===== src/rtl/gpu_pkg.sv =====
// Shared GPU types for the fill, line and blit engines.
// Coordinates are carried at a fixed 16-bit width and zero-extended from each engine's own widths.
package gpu_pkg;

  localparam int COORD_BITS = 16;

  typedef logic [COORD_BITS-1:0] coord_t;

  typedef enum logic [1:0] {
    IDLE,
    SETUP,
    SCAN,
    FINISH
  } fill_state_t;

  typedef struct packed {
    coord_t x;
    coord_t y;
  } point_t;

  typedef struct packed {
    coord_t xmin;
    coord_t xmax;
    coord_t ymin;
    coord_t ymax;
  } rect_t;

  function automatic coord_t coord_min(input coord_t a, input coord_t b);
    return (a < b) ? a : b;
  endfunction

  function automatic coord_t coord_max(input coord_t a, input coord_t b);
    return (a > b) ? a : b;
  endfunction

endpackage


===== src/rtl/gpu_rect_setup.sv =====
// Normalises two arbitrary corners and intersects them with an inclusive clip window.
// Purely combinational so the line and blit engines can register it where they need.
module gpu_rect_setup
  import gpu_pkg::*;
(
  input  point_t      p1,
  input  point_t      p2,
  input  rect_t       clip,
  output rect_t       rect,
  output logic        empty
);

  always_comb begin
    rect.xmin = coord_max(coord_min(p1.x, p2.x), clip.xmin);
    rect.xmax = coord_min(coord_max(p1.x, p2.x), clip.xmax);
    rect.ymin = coord_max(coord_min(p1.y, p2.y), clip.ymin);
    rect.ymax = coord_min(coord_max(p1.y, p2.y), clip.ymax);
    empty     = (rect.xmin > rect.xmax) || (rect.ymin > rect.ymax);
  end

endmodule


===== src/rtl/gpu_fill_rect_lanes.sv =====
// Rectangle fill rasteriser: emits LANES adjacent pixels per beat in raster order,
// with a lane mask, under a valid/ready handshake.
module gpu_fill_rect_lanes
  import gpu_pkg::*;
#(
  parameter int WIDTH_BITS  = 10,
  parameter int HEIGHT_BITS = 9,
  parameter int COLOR_BITS  = 16,
  parameter int LANES       = 4
) (
  input  logic                   clk,
  input  logic                   rst,
  input  logic                   start_i,
  input  logic [WIDTH_BITS-1:0]  x1_i,
  input  logic [WIDTH_BITS-1:0]  x2_i,
  input  logic [HEIGHT_BITS-1:0] y1_i,
  input  logic [HEIGHT_BITS-1:0] y2_i,
  input  logic [WIDTH_BITS-1:0]  clip_x0_i,
  input  logic [WIDTH_BITS-1:0]  clip_x1_i,
  input  logic [HEIGHT_BITS-1:0] clip_y0_i,
  input  logic [HEIGHT_BITS-1:0] clip_y1_i,
  input  logic [COLOR_BITS-1:0]  color_i,
  input  logic                   abort_i,
  output logic [WIDTH_BITS-1:0]  x_o,
  output logic [HEIGHT_BITS-1:0] y_o,
  output logic [LANES-1:0]       mask_o,
  output logic [COLOR_BITS-1:0]  color_o,
  output logic                   valid_o,
  input  logic                   ready_i,
  output logic                   busy_o,
  output logic                   done_o
);

  // One extra bit so x+k and x+LANES never wrap at the right screen edge.
  localparam int XW = COORD_BITS + 1;

  fill_state_t state, state_next;

  point_t                 p1_q, p2_q;
  rect_t                  clip_q, rect_c, rect_q;
  logic                   empty_c;
  logic [WIDTH_BITS-1:0]  x_q;
  logic [HEIGHT_BITS-1:0] y_q;
  logic [COLOR_BITS-1:0]  color_q;

  logic [XW-1:0] x_ext, xmax_ext;
  logic          row_end, last_row, beat_taken;
  logic          unused_hi_bits;

  gpu_rect_setup u_setup (
    .p1    (p1_q),
    .p2    (p2_q),
    .clip  (clip_q),
    .rect  (rect_c),
    .empty (empty_c)
  );

  assign x_ext    = XW'(x_q);
  assign xmax_ext = XW'(rect_q.xmax);
  assign row_end  = (x_ext + XW'(LANES)) > xmax_ext;
  assign last_row = (coord_t'(y_q) == rect_q.ymax);

  // Minimum corners are only consumed at the engine's native widths.
  assign unused_hi_bits = ^{rect_c.xmin, rect_c.ymin, rect_q.xmin, rect_q.ymin};

  always_ff @(posedge clk) begin
    if (rst) state <= IDLE;
    else     state <= state_next;
  end

  always_comb begin
    state_next = state;
    valid_o    = 1'b0;
    done_o     = 1'b0;
    beat_taken = 1'b0;
    case (state)
      IDLE:   if (start_i) state_next = SETUP;
      SETUP: begin
        if (abort_i)      state_next = IDLE;
        else if (empty_c) state_next = FINISH;
        else              state_next = SCAN;
      end
      SCAN: begin
        // An abort withdraws the in-flight beat so it can never be accepted.
        if (abort_i) begin
          state_next = IDLE;
        end else begin
          valid_o = 1'b1;
          if (ready_i) begin
            beat_taken = 1'b1;
            if (row_end && last_row) state_next = FINISH;
          end
        end
      end
      FINISH: begin
        done_o     = 1'b1;
        state_next = IDLE;
      end
      default: state_next = IDLE;
    endcase
  end

  always_comb begin
    mask_o = '0;
    if (state == SCAN) begin
      for (int k = 0; k < LANES; k++) begin
        mask_o[k] = (x_ext + XW'(k)) <= xmax_ext;
      end
    end
  end

  always_ff @(posedge clk) begin
    if (rst) begin
      p1_q    <= '0;
      p2_q    <= '0;
      clip_q  <= '0;
      rect_q  <= '0;
      color_q <= '0;
      x_q     <= '0;
      y_q     <= '0;
    end else begin
      case (state)
        IDLE: if (start_i) begin
          p1_q    <= '{x: coord_t'(x1_i), y: coord_t'(y1_i)};
          p2_q    <= '{x: coord_t'(x2_i), y: coord_t'(y2_i)};
          clip_q  <= '{xmin: coord_t'(clip_x0_i), xmax: coord_t'(clip_x1_i),
                       ymin: coord_t'(clip_y0_i), ymax: coord_t'(clip_y1_i)};
          color_q <= color_i;
        end
        SETUP: begin
          rect_q <= rect_c;
          x_q    <= rect_c.xmin[WIDTH_BITS-1:0];
          y_q    <= rect_c.ymin[HEIGHT_BITS-1:0];
        end
        SCAN: if (beat_taken) begin
          if (row_end) begin
            if (!last_row) begin
              x_q <= rect_q.xmin[WIDTH_BITS-1:0];
              y_q <= y_q + HEIGHT_BITS'(1);
            end
          end else begin
            x_q <= x_q + WIDTH_BITS'(LANES);
          end
        end
        default: ;
      endcase
    end
  end

  assign x_o     = x_q;
  assign y_o     = y_q;
  assign color_o = color_q;
  assign busy_o  = (state != IDLE);

endmodule


===== config.mk =====
export PLATFORM = ihp-sg13g2
export DESIGN_NAME = gpu_fill_rect_lanes
export DESIGN_NICKNAME = d
export VERILOG_FILES = /design/src/rtl/gpu_pkg.sv /design/src/rtl/gpu_rect_setup.sv /design/src/rtl/gpu_fill_rect_lanes.sv
export SDC_FILE = /design/constraint.sdc
export NUM_CORES = 1
export LEC_CHECK = 0
export BUFFER_PORTS_ARGS = -buffer_cell sg13g2_buf_2
export CELL_PAD_IN_SITES_DETAIL_PLACEMENT = 0
export CELL_PAD_IN_SITES_GLOBAL_PLACEMENT = 2
export CORE_UTILIZATION = 34
export CTS_CLUSTER_SIZE = 5
export DETAILED_ROUTE_END_ITERATION = 10
export GPL_ROUTABILITY_DRIVEN = 1
export HOLD_SLACK_MARGIN = 0.06
export PLACE_DENSITY_LB_ADDON = 0.2
export SETUP_SLACK_MARGIN = 0.3
export SLEW_MARGIN = 20
export SYNTH_ARGS = -nofsm -noshare
export SYNTH_HDL_FRONTEND = slang
export SYNTH_SLANG_ARGS = --single-unit

===== constraint.sdc =====
create_clock -name clk -period 2.6 [get_ports clk]
set_input_delay 0.52 -clock clk [delete_from_list [all_inputs] [get_ports clk]]
set_output_delay 0.52 -clock clk [all_outputs]
set_load 0.03 [all_outputs]

# Yosys cells after proc, flatten, opt, wreduce, memory -nomap -nowiden
# Cells that the tools add are included.
classes:
  addsub: 6
  div: 0
  reduce_logical: 9
  mux: 30
  multipliers: 0
  n_bitwise: 0
  eq_ne: 11
  order_cmp: 15
  shift: 0
ops:
  columns: ["cell", "n"]
  rows:
  - ["10-bit two-way mux", 6]
  - ["11-bit by 16-bit less-or-equal comparator with 1-bit output", 3]
  - ["16-bit two-way mux", 3]
  - ["9-bit two-way mux", 5]
  - ["16-bit greater-than comparator", 2]
  - ["10-bit by 2-bit adder with 11-bit output, second input constant", 2]
  - ["10-bit case mux with 2 select lines", 1]
  - ["9-bit case mux with 2 select lines", 1]
  - ["9-bit by 16-bit equality test with 1-bit output", 1]
  - ["11-bit by 16-bit greater-than comparator with 1-bit output", 1]
  - ["16-bit by 10-bit greater-than comparator with 1-bit output", 1]
  - ["16-bit by 9-bit greater-than comparator with 1-bit output", 1]
  - ["10-bit by 16-bit less-or-equal comparator with 1-bit output", 1]
  - ["16-bit by 10-bit < comparator with 1-bit output", 1]
  - ["16-bit by 9-bit < comparator with 1-bit output", 1]
  - ["10-bit by 1-bit adder with 11-bit output, second input constant", 1]
  - ["10-bit by 3-bit adder with 11-bit output, second input constant", 1]
  - ["10-bit by 3-bit adder with 10-bit output, second input constant", 1]
  - ["10-bit greater-than comparator", 1]
  - ["10-bit < comparator", 1]
  - ["2-bit two-way mux", 5]
  - ["9-bit by 1-bit adder with 9-bit output, second input constant", 1]
  - ["9-bit greater-than comparator", 1]
  - ["9-bit < comparator", 1]
  - ["other kinds (14)", 28]
word_totals:
  word_cells: 86
  in_bits: 97
  romBits: 0
  output_inout_bits: 42
  latchBits: 0
  register_bits: 155
  n_memories: 0
  mem_bits_rw: 0

# Logic depth before layout (Yosys ltp)
# Gate-level depths: netlist (run 1).
depth:
  depth_word: 9
  mapped_depth: 21
  ltp_nobuf: 15

# Hierarchy
# From an unflattened synthesis (run 1), not the netlist that was laid out.
unflattened:
  hier_cells: 2167
  hier_area_um2: 27203.3
by_module_without_submodules:
  columns: ["mod", "area_each_um2", "seq_area_each_um2", "n_inst", "cells_each"]
  rows:
  - ["gpu_fill_rect_lanes", 16055.1, 7593.3, 1, 1067]
  - ["gpu_rect_setup", 11148.2, 0.0, 1, 1100]

# Worst setup path after synthesis (run 1)
# No wires, ideal clock.
synth_path:
  kind: "reg-to-output"
  start: "register x_q[4] (netlist: x_o[4])"
  end: "output mask_o[0]"
  required_time_ns: 2.080
  path_stages_with_launch: 18
  n_path_buf: 4
  arrival_ns: 2.610
  path_slack_ns: -0.530
  cell_sequence: "dfrbpq_1 -> buf_1 -> and3_1 -> buf_1 -> and2_1 -> buf_1 -> and2_1 -> buf_1 -> and2_1 -> nand3_1 -> xor2_1 -> a22oi_1 -> inv_1 -> a221oi_1 -> nor3_1 -> a21o_1 -> or2_1 -> nand2b_1"
synth_via:
  elab_chain_cells: 2
synth_lines:
  columns: ["element", "line", "source"]
  rows:
  - ["start, declared", "gpu_fill_rect_lanes.sv:42", "logic [WIDTH_BITS-1:0] x_q;"]
  - ["start signal, assigned", "gpu_fill_rect_lanes.sv:132", "x_q <= rect_c.xmin[WIDTH_BITS-1:0];"]
  - ["start signal, assigned", "gpu_fill_rect_lanes.sv:138", "x_q <= rect_q.xmin[WIDTH_BITS-1:0];"]
  - ["start signal, assigned", "gpu_fill_rect_lanes.sv:142", "x_q <= x_q + WIDTH_BITS'(LANES);"]
  - ["10-bit by 16-bit less-or-equal comparator with 1-bit output", "gpu_fill_rect_lanes.sv:107", "mask_o[k] = (x_ext + XW'(k)) <= xmax_ext;"]
  - ["4-bit two-way mux", "gpu_fill_rect_lanes.sv:105", "if (state == SCAN) begin"]
  - ["end, declared", "gpu_fill_rect_lanes.sv:26", "output logic [LANES-1:0] mask_o,"]
# No other way between the ends.

# Worst setup path in the final report (run 1)
layout_path:
  start: "register p1_q[25] (netlist bit)"
  end: "register state[0]"
layout_via:
  elab_chain_cells: 9
  word_cells_on_any_way: 13
  classes_between: "5 x order compare; 7 x mux; 1 x reduce/logical"
layout_lines:
  columns: ["element", "line", "source"]
  rows:
  - ["start, declared", "gpu_fill_rect_lanes.sv:39", "point_t p1_q, p2_q;"]
  - ["start signal, assigned", "gpu_fill_rect_lanes.sv:124", "p1_q <= '{x: coord_t'(x1_i), y: coord_t'(y1_i)};"]
  - ["10-bit < comparator / 10-bit greater-than comparator (equally long branches)", "gpu_pkg.sv:29, gpu_pkg.sv:33", null]
  - ["10-bit two-way mux (on tied branches)", "gpu_pkg.sv:29, gpu_pkg.sv:33", null]
  - ["16-bit by 10-bit greater-than comparator with 1-bit output / 16-bit by 10-bit < comparator with 1-bit output (equally long branches)", "gpu_pkg.sv:33, gpu_pkg.sv:29", null]
  - ["10-bit two-way mux / 16-bit two-way mux (equally long branches)", "gpu_pkg.sv:33, gpu_pkg.sv:29", null]
  - ["16-bit greater-than comparator (*)", "gpu_rect_setup.sv:18", "empty = (rect.xmin > rect.xmax) || (rect.ymin > rect.ymax);"]
  - ["1-bit logical OR (*)", "gpu_rect_setup.sv:18", null]
  - ["1-bit two-way mux (*)", "gpu_fill_rect_lanes.sv:80", "else if (empty_c) state_next = FINISH;"]
  - ["2-bit two-way mux (*)", "gpu_fill_rect_lanes.sv:79", "if (abort_i) state_next = IDLE;"]
  - ["2-bit case mux with 4 select lines (*)", "gpu_fill_rect_lanes.sv:76", "case (state)"]
  - ["end signal, assigned", "gpu_fill_rect_lanes.sv:68", "else state <= state_next;"]
  - ["end, declared", "gpu_fill_rect_lanes.sv:37", "fill_state_t state, state_next;"]
# Every way passes the cells marked *; elsewhere a longest branch is shown, timed or not.
# A chain may end at the register's enable or synchronous reset.

==> flow_summary.toml, run 1 <==
[setup_path]
cpMostUsedCell = "buf_2"
start_kind = "flip-flop"
critPathMaxFanout = 2
crit_arrival_ns = 3.26
required_ns = 2.85
criticalPathCategory = "reg2reg"
cp_slowest_cell = "dfrbpq_2"
slowest_delay_ns = 0.19
end_kind = "flip-flop"

[clock_network]
clock_sinks = 142
clkLatencyLatePin_ns = 0.38
cts.reportedPaths.clkPinSlew_ns = 0.03
cts_tree = "done"
cts_buffers = 49
htreeDepth = 5
cts_buffer_depth = 3
holdBufCountCts = 0
clock-root-buffer = "buf_8"

[placement]
place_area_sq_um = 23280
dp_hpwl_microns = 41900
gp_congestion = 0.5494
port_buffers = 138

[pwr]
p_total_mw = 11.59
p_leak_nw = 2138
power_density_nw_per_um2 = 437.7
ir_worst_vdd_v = 0.007993

[floorplanning]
die_h_microns = 279.2
core-area_sq_um = 58990
initial_core_util_pct = 34.37
ios = 139
dieArea_sq_um = 77960
die_w_microns = 279.2
rows = 64
num_tap_cells = 0

[grt]
track_usage_pct = 8.756
grt_start_max_net_pins = 17
grt_pass1_wl_microns = 80110
gr-total-overflow = 0
grt_antenna_before_repair = 0
grt_pass1_vias = 12310

[sta]
worstMarginPinSlew_ns = 0.3555
setup_viol = 5
finalClockSkew_ns = 0.006653
period_needed_ns = 3.019
fin_ws_ns = -0.4195
whs_ns = 0.2977
finalCritPeriodShare_pct = 116.1
drv_fanout = 1
hold_viol = 0
setup_tns_ns = -1.663
slew_headroom_pct = 85.82
slew_viol_final = 0
rsz0062_at_grt = "yes"
max_freq_mhz = 331.2

[detailed_routing]
ant_nets = 0
drt_pass1_iterations = 4
dr_total_vias = 11940
vias_per_cell = 5.622
drt-total-wl_microns = 52660
wl_metal3_microns = 24400
drt_iter0_drc = 562
routedWlPerCell_microns = 24.81
route.detailed.drc = 0
wl_metal4_microns = 1374
wl_metal2_microns = 26880

[status]
status = "finished, violations left"
violations = "fanout limit, setup timing"

[synthesis]
synthesis.area_sq_um = 20280
ys_types = 37
ys_ff_latch = 142
synth_warnings = 1
seq_area_frac_synth_pct = 34.31
syn_avg_cell_area_sq_um = 13.07
netlist_instances = 1552

[min_path]
hold_class = "reg2reg"

[finish]
stdcell_area_sq_um = 26490
postLayoutCoreUtil_pct = 44.90
drive_gt1_share_pct = 18.46
antennaDiodeCount = 0
nNetsFinal = 2207
area_growth_pct = 30.63

[flow_run]
max-cap-violations = 0
## placed cells by master (no fill, tap or decap), types with 30 or more instances in the layout
cell type,instances
nor2b_1,34
o21ai_1,99
nor2_1,76
tiehi,142
buf_1,290
a21o_1,30
nand3_1,33
dfrbpq_1,122
nand2b_1,66
nand2_1,305
mux2_1,41
xnor2_1,43
inv_1,68
buf_2,197
a21oi_1,175
buf_8,56
## cell usage after synthesis
master,count,area [sq um]
nand2_1,329,2388
a21oi_1,199,1805
dfrbpq_1,142,6956
buf_1,105,762.0
o21ai_1,99,898.1
nor2_1,79,573.4
nand2b_1,67,607.8
inv_1,56,304.8
mux2_1,51,925.3
xnor2_1,43,624.2
nor2b_1,38,344.7
a21o_1,33,419.1
nand3_1,33,299.4
and2_1,32,290.3
a221oi_1,29,420.9
buf_2,29,263.1
nand4_1,28,304.8
a22oi_1,24,260.4
nor3_1,20,181.4
nand3b_1,16,203.2
xor2_1,16,232.2
or2_1,13,117.9
or3_1,13,165.1
buf_8,9,212.3
nor4_1,9,97.98
and4_1,8,116.1
and3_1,6,76.20
buf_4,6,87.09
or4_1,6,87.09
mux2_2,3,59.88
nor4_2,3,65.32
nand2_2,2,21.77
nor2_2,2,21.77
a21oi_2,1,14.52
buf_16,1,45.36
nor3_2,1,16.33
tiehi,1,7.258
## cells by family (layout without fill, tap and decap cells)
| family | count (synthesis) | count (layout) | synth area share (%) |
|---|---|---|---|
| compound gates | 385 | 385 | 18.83 |
| xor+xnor | 59 | 59 | 4.224 |
| buf+inv | 206 | 636 | 8.259 |
| flops | 142 | 142 | 34.31 |
| mux | 54 | 54 | 4.859 |
| other cells | 1 | 142 | 0.03579 |
| simple gates | 705 | 705 | 29.48 |
## worst paths after layout
path | startpoint | endpoint | slack [ns] | cells past startpoint
worst max-delay path | p1_q[25] | state[0] | -0.42 | 35
worst min-delay path | color_o[3] | color_o[3] | 0.30 | 2
worst max register to register | p1_q[25] | state[0] | -0.42 | 35
worst min register to register | color_o[3] | color_o[3] | 0.30 | 2
## layout make-up
| type | instances | area, sq um |
|---|---|---|
| Clock buffer | 50 | 1511 |
| Clock inverter | 14 | 76.20 |
| Fill cell | 3819 | 32500 |
| Inverter | 56 | 308.4 |
| Multi-Input combinational cell | 1203 | 11980 |
| Sequential cell | 142 | 6993 |
| Tie cell | 142 | 1031 |
| Timing Repair Buffer | 516 | 4590 |
## sequential cells by signal, summed over array words and instances (netlist names)
signal / flops
rect_q: 29
state: 2
color_o: 16
clip_q: 38
x_o: 10
p2_q: 19
y_o: 9
p1_q: 19
## through the flow
| stage | cells | setup slack, ns |
|---|---|---|
| after floorplan | 1693 | -0.1031 |
| after global placement | 1951 | -0.2118 |
| after detailed placement | 1951 | -0.2388 |
| after CTS | 2072 | -0.4145 |
| after global routing | 2123 | -0.6221 |
| final | 2123 | -0.4195 |
## worst max-delay path, delay by kind of cell, from the launching register on
| kind | cells | cell delay (ns) |
|---|---|---|
| flip-flops | 1 | 0.19 |
| AND/OR/NAND/NOR | 2 | 0.21 |
| AO/OA/AOI/OAI | 3 | 0.36 |
| XOR/XNOR | 1 | 0.11 |
| buffers and inverters | 29 | 1.99 |
## per-layer routing
metal   track usage (%)  up-vias  part of all wire, %
Metal1                -     6337                    -
Metal2            20.39     5371                   51
Metal3            14.94      226                   46
Metal4           0.1658        2                  2.6
Metal5                0        -               0.0057
## where the power goes
group          internal [mW]  switching [mW]  total [mW]
clock network           1.84           0.841        2.69
registers               3.40           0.228        3.62
logic                   2.60            2.69        5.28
total                   7.84            3.75        11.6
## what timing repair did
| action | CTS | global route |
|---|---|---|
| setup buffers | 57 | 51 |
| resized for setup | 65 | 124 |
| pin swaps | 36 | 53 |
| setup endpoints to repair | 35 | 48 |
(Power assumes the default switching activity.)
==> inputs of run 2 (changes only) <==
--- a/config.mk
+++ b/config.mk
@@ -14,7 +14,6 @@
 export GPL_ROUTABILITY_DRIVEN = 1
 export HOLD_SLACK_MARGIN = 0.06
 export PLACE_DENSITY_LB_ADDON = 0.2
-export SETUP_SLACK_MARGIN = 0.3
 export SLEW_MARGIN = 20
 export SYNTH_ARGS = -nofsm -noshare
 export SYNTH_HDL_FRONTEND = slang
==> flow_summary.toml, run 2 (same netlist as run 1, synthesis figures left out) <==
[finish]
final_common_cell = "nand2_1"
antennaDiodeCount = 0
nNetsFinal = 2154
drive_gt1_share_pct = 13.72
multi_input_area_sq_um = 11740
largest-register = "clip_q"
nFillCells = 3858
stdcell_area_sq_um = 25610
seq_area_sq_um = 6967
postLayoutCoreUtil_pct = 43.42
layout_common_cells = "327 x nand2_1, 272 x buf_1, 194 x a21oi_1, 170 x buf_2, 142 x tiehi"
area_growth_pct = 26.32
largest_reg_flops = 38
top_regs = "clip_q (38), rect_q (29)"

[setup_path]
required_ns = 2.08
path_cells = "nor2b_1 -> o21ai_1 -> buf_1 -> nand2_2 -> a21o_1 -> and4_1 -> nor3_2 -> buf_2 -> nand3_1 -> and2_1 -> o21ai_1 -> nand3_1 -> a221oi_1 -> nor3_2 -> a21o_2 -> or2_2 -> nand2b_1 -> buf_4"
end_kind = "primary output"
r2r_slack_ns = -0.26
criticalPathCategory = "reg2out"
slowest_delay_ns = 0.19
cpLargestDelayFamily = "simple AND/OR/NAND/NOR gates"
crit_arrival_ns = 2.54
path_buf_inv = 3
critPathMaxFanout = 5
start_kind = "flip-flop"
reg2regPathDepth = 17
cp_num_cells = 18
cp_slowest_cell = "a221oi_1"

[flow_run]
max-cap-violations = 0

[sta]
max_freq_mhz = 326.9
slew_viol_final = 0
setup_viol = 5
drv_fanout = 1
worstMarginPinSlew_ns = 0.3226
finalCritPeriodShare_pct = 117.6
hold_viol = 0
finalClockSkew_ns = 0.007638
period_needed_ns = 3.059
slew_headroom_pct = 87.13
fin_ws_ns = -0.4586
rsz0062_at_grt = "yes"

[placement]
port_buffers = 138
gp_congestion = 0.5447
pre_cts_slack_ns = -0.4071
dp_hpwl_microns = 41660
place_area_sq_um = 23500

[floorplanning]
initial_core_util_pct = 34.37
rows = 64
die_w_microns = 279.2
dieArea_sq_um = 77960
num_tap_cells = 0
die_h_microns = 279.2
core-area_sq_um = 58990
ios = 139

[clock_network]
clock_sinks = 142
cts_tree = "done"
cts_buffer_depth = 3
holdBufCountCts = 0
htreeDepth = 5
clkLatencyLatePin_ns = 0.38
clock-root-buffer = "buf_8"
cts.reportedPaths.clkPinSlew_ns = 0.03
cts_buffers = 49

[detailed_routing]
dr_total_vias = 11650
ant_nets = 0
drt-total-wl_microns = 50850
routedWlPerCell_microns = 24.56
vias_per_cell = 5.627
drt_iter0_drc = 520
drt_pass1_iterations = 4
route.detailed.drc = 0

[pwr]
ir_worst_vdd_v = 0.007375
power_density_nw_per_um2 = 432.1
p_leak_nw = 2177
p_total_mw = 11.07

[min_path]
min_path_cells = 2
hold_class = "reg2reg"

[grt]
grt_pass1_vias = 12180
grt_start_max_net_pins = 17
track_usage_pct = 8.544
gr-total-overflow = 0
grt_antenna_before_repair = 0
grt_pass1_wl_microns = 78100

[status]
status = "finished, violations left"
violations = "fanout limit, setup timing"
-- run 2: cell count changes in the layout (fill, tap and decap cells not counted), moves of 6 or more --
cell / delta
dfrbpq_1: +14
dfrbpq_2: -14
mux2_1: +6
a21oi_1: +19
mux2_2: -6
a21oi_2: -19
buf_2: -27
buf_1: -18
nand2_2: -22
nand2_1: +22
buf_8: -9
-- run 2: cell type report --
cell class | instances | share of cell area (%)
Sequential cell | 142 | 27.20
Tie cell | 142 | 4.024
Inverter | 56 | 1.190
Clock inverter | 14 | 0.2975
Multi-Input combinational cell | 1203 | 45.82
Clock buffer | 50 | 5.901
Timing Repair Buffer | 463 | 15.56
-- run 2: worst paths after layout --
| path | startpoint | endpoint |
|---|---|---|
| min reg2reg | rect_q[50] | rect_q[50] |
| min | rect_q[50] | rect_q[50] |
| max | rect_q[32] | mask_o[0] |
| max reg2reg | p1_q[25] | state[0] |
-- run 2: routing by layer --
metal	routed length [microns]	vias up	GRT usage, %	part of all wire (%)
Metal5	0	-	0	0
Metal4	947	0	0.1381	1.9
Metal3	24590	148	15.03	48
Metal2	25310	5267	19.35	50
Metal1	-	6233	-	-
-- run 2: worst min-delay path, cell delays in order, from the launching register on --
cell	delay (ns)
dfrbpq_1	0.17
nand2_1	0.03
a21oi_1	0.05
-- run 2: repair_timing --
| item | CTS | global route |
|---|---|---|
| endpoints found under the hold margin | 0 | 0 |
| pin swaps | 5 | 35 |
| resized for setup | 14 | 42 |
| setup buffers | 7 | 31 |
| endpoints found under the setup margin | 8 | 28 |
-- run 2: power breakdown --
| group | internal, mW | switching, mW |
|---|---|---|
| clock | 1.84 | 0.843 |
| sequential | 3.39 | 0.216 |
| combinational | 2.25 | 2.52 |
-- run 2: per-stage QoR --
stage               hold WS, ns  setup TNS, ns  cells
floorplan                0.2769        -0.1031   1693
global placement         0.2862        -0.3742   1973
detailed placement       0.2911        -0.4459   1973
CTS                      0.2749         -1.420   2044
global route             0.2712         -2.875   2070
finish                   0.2959         -1.757   2070
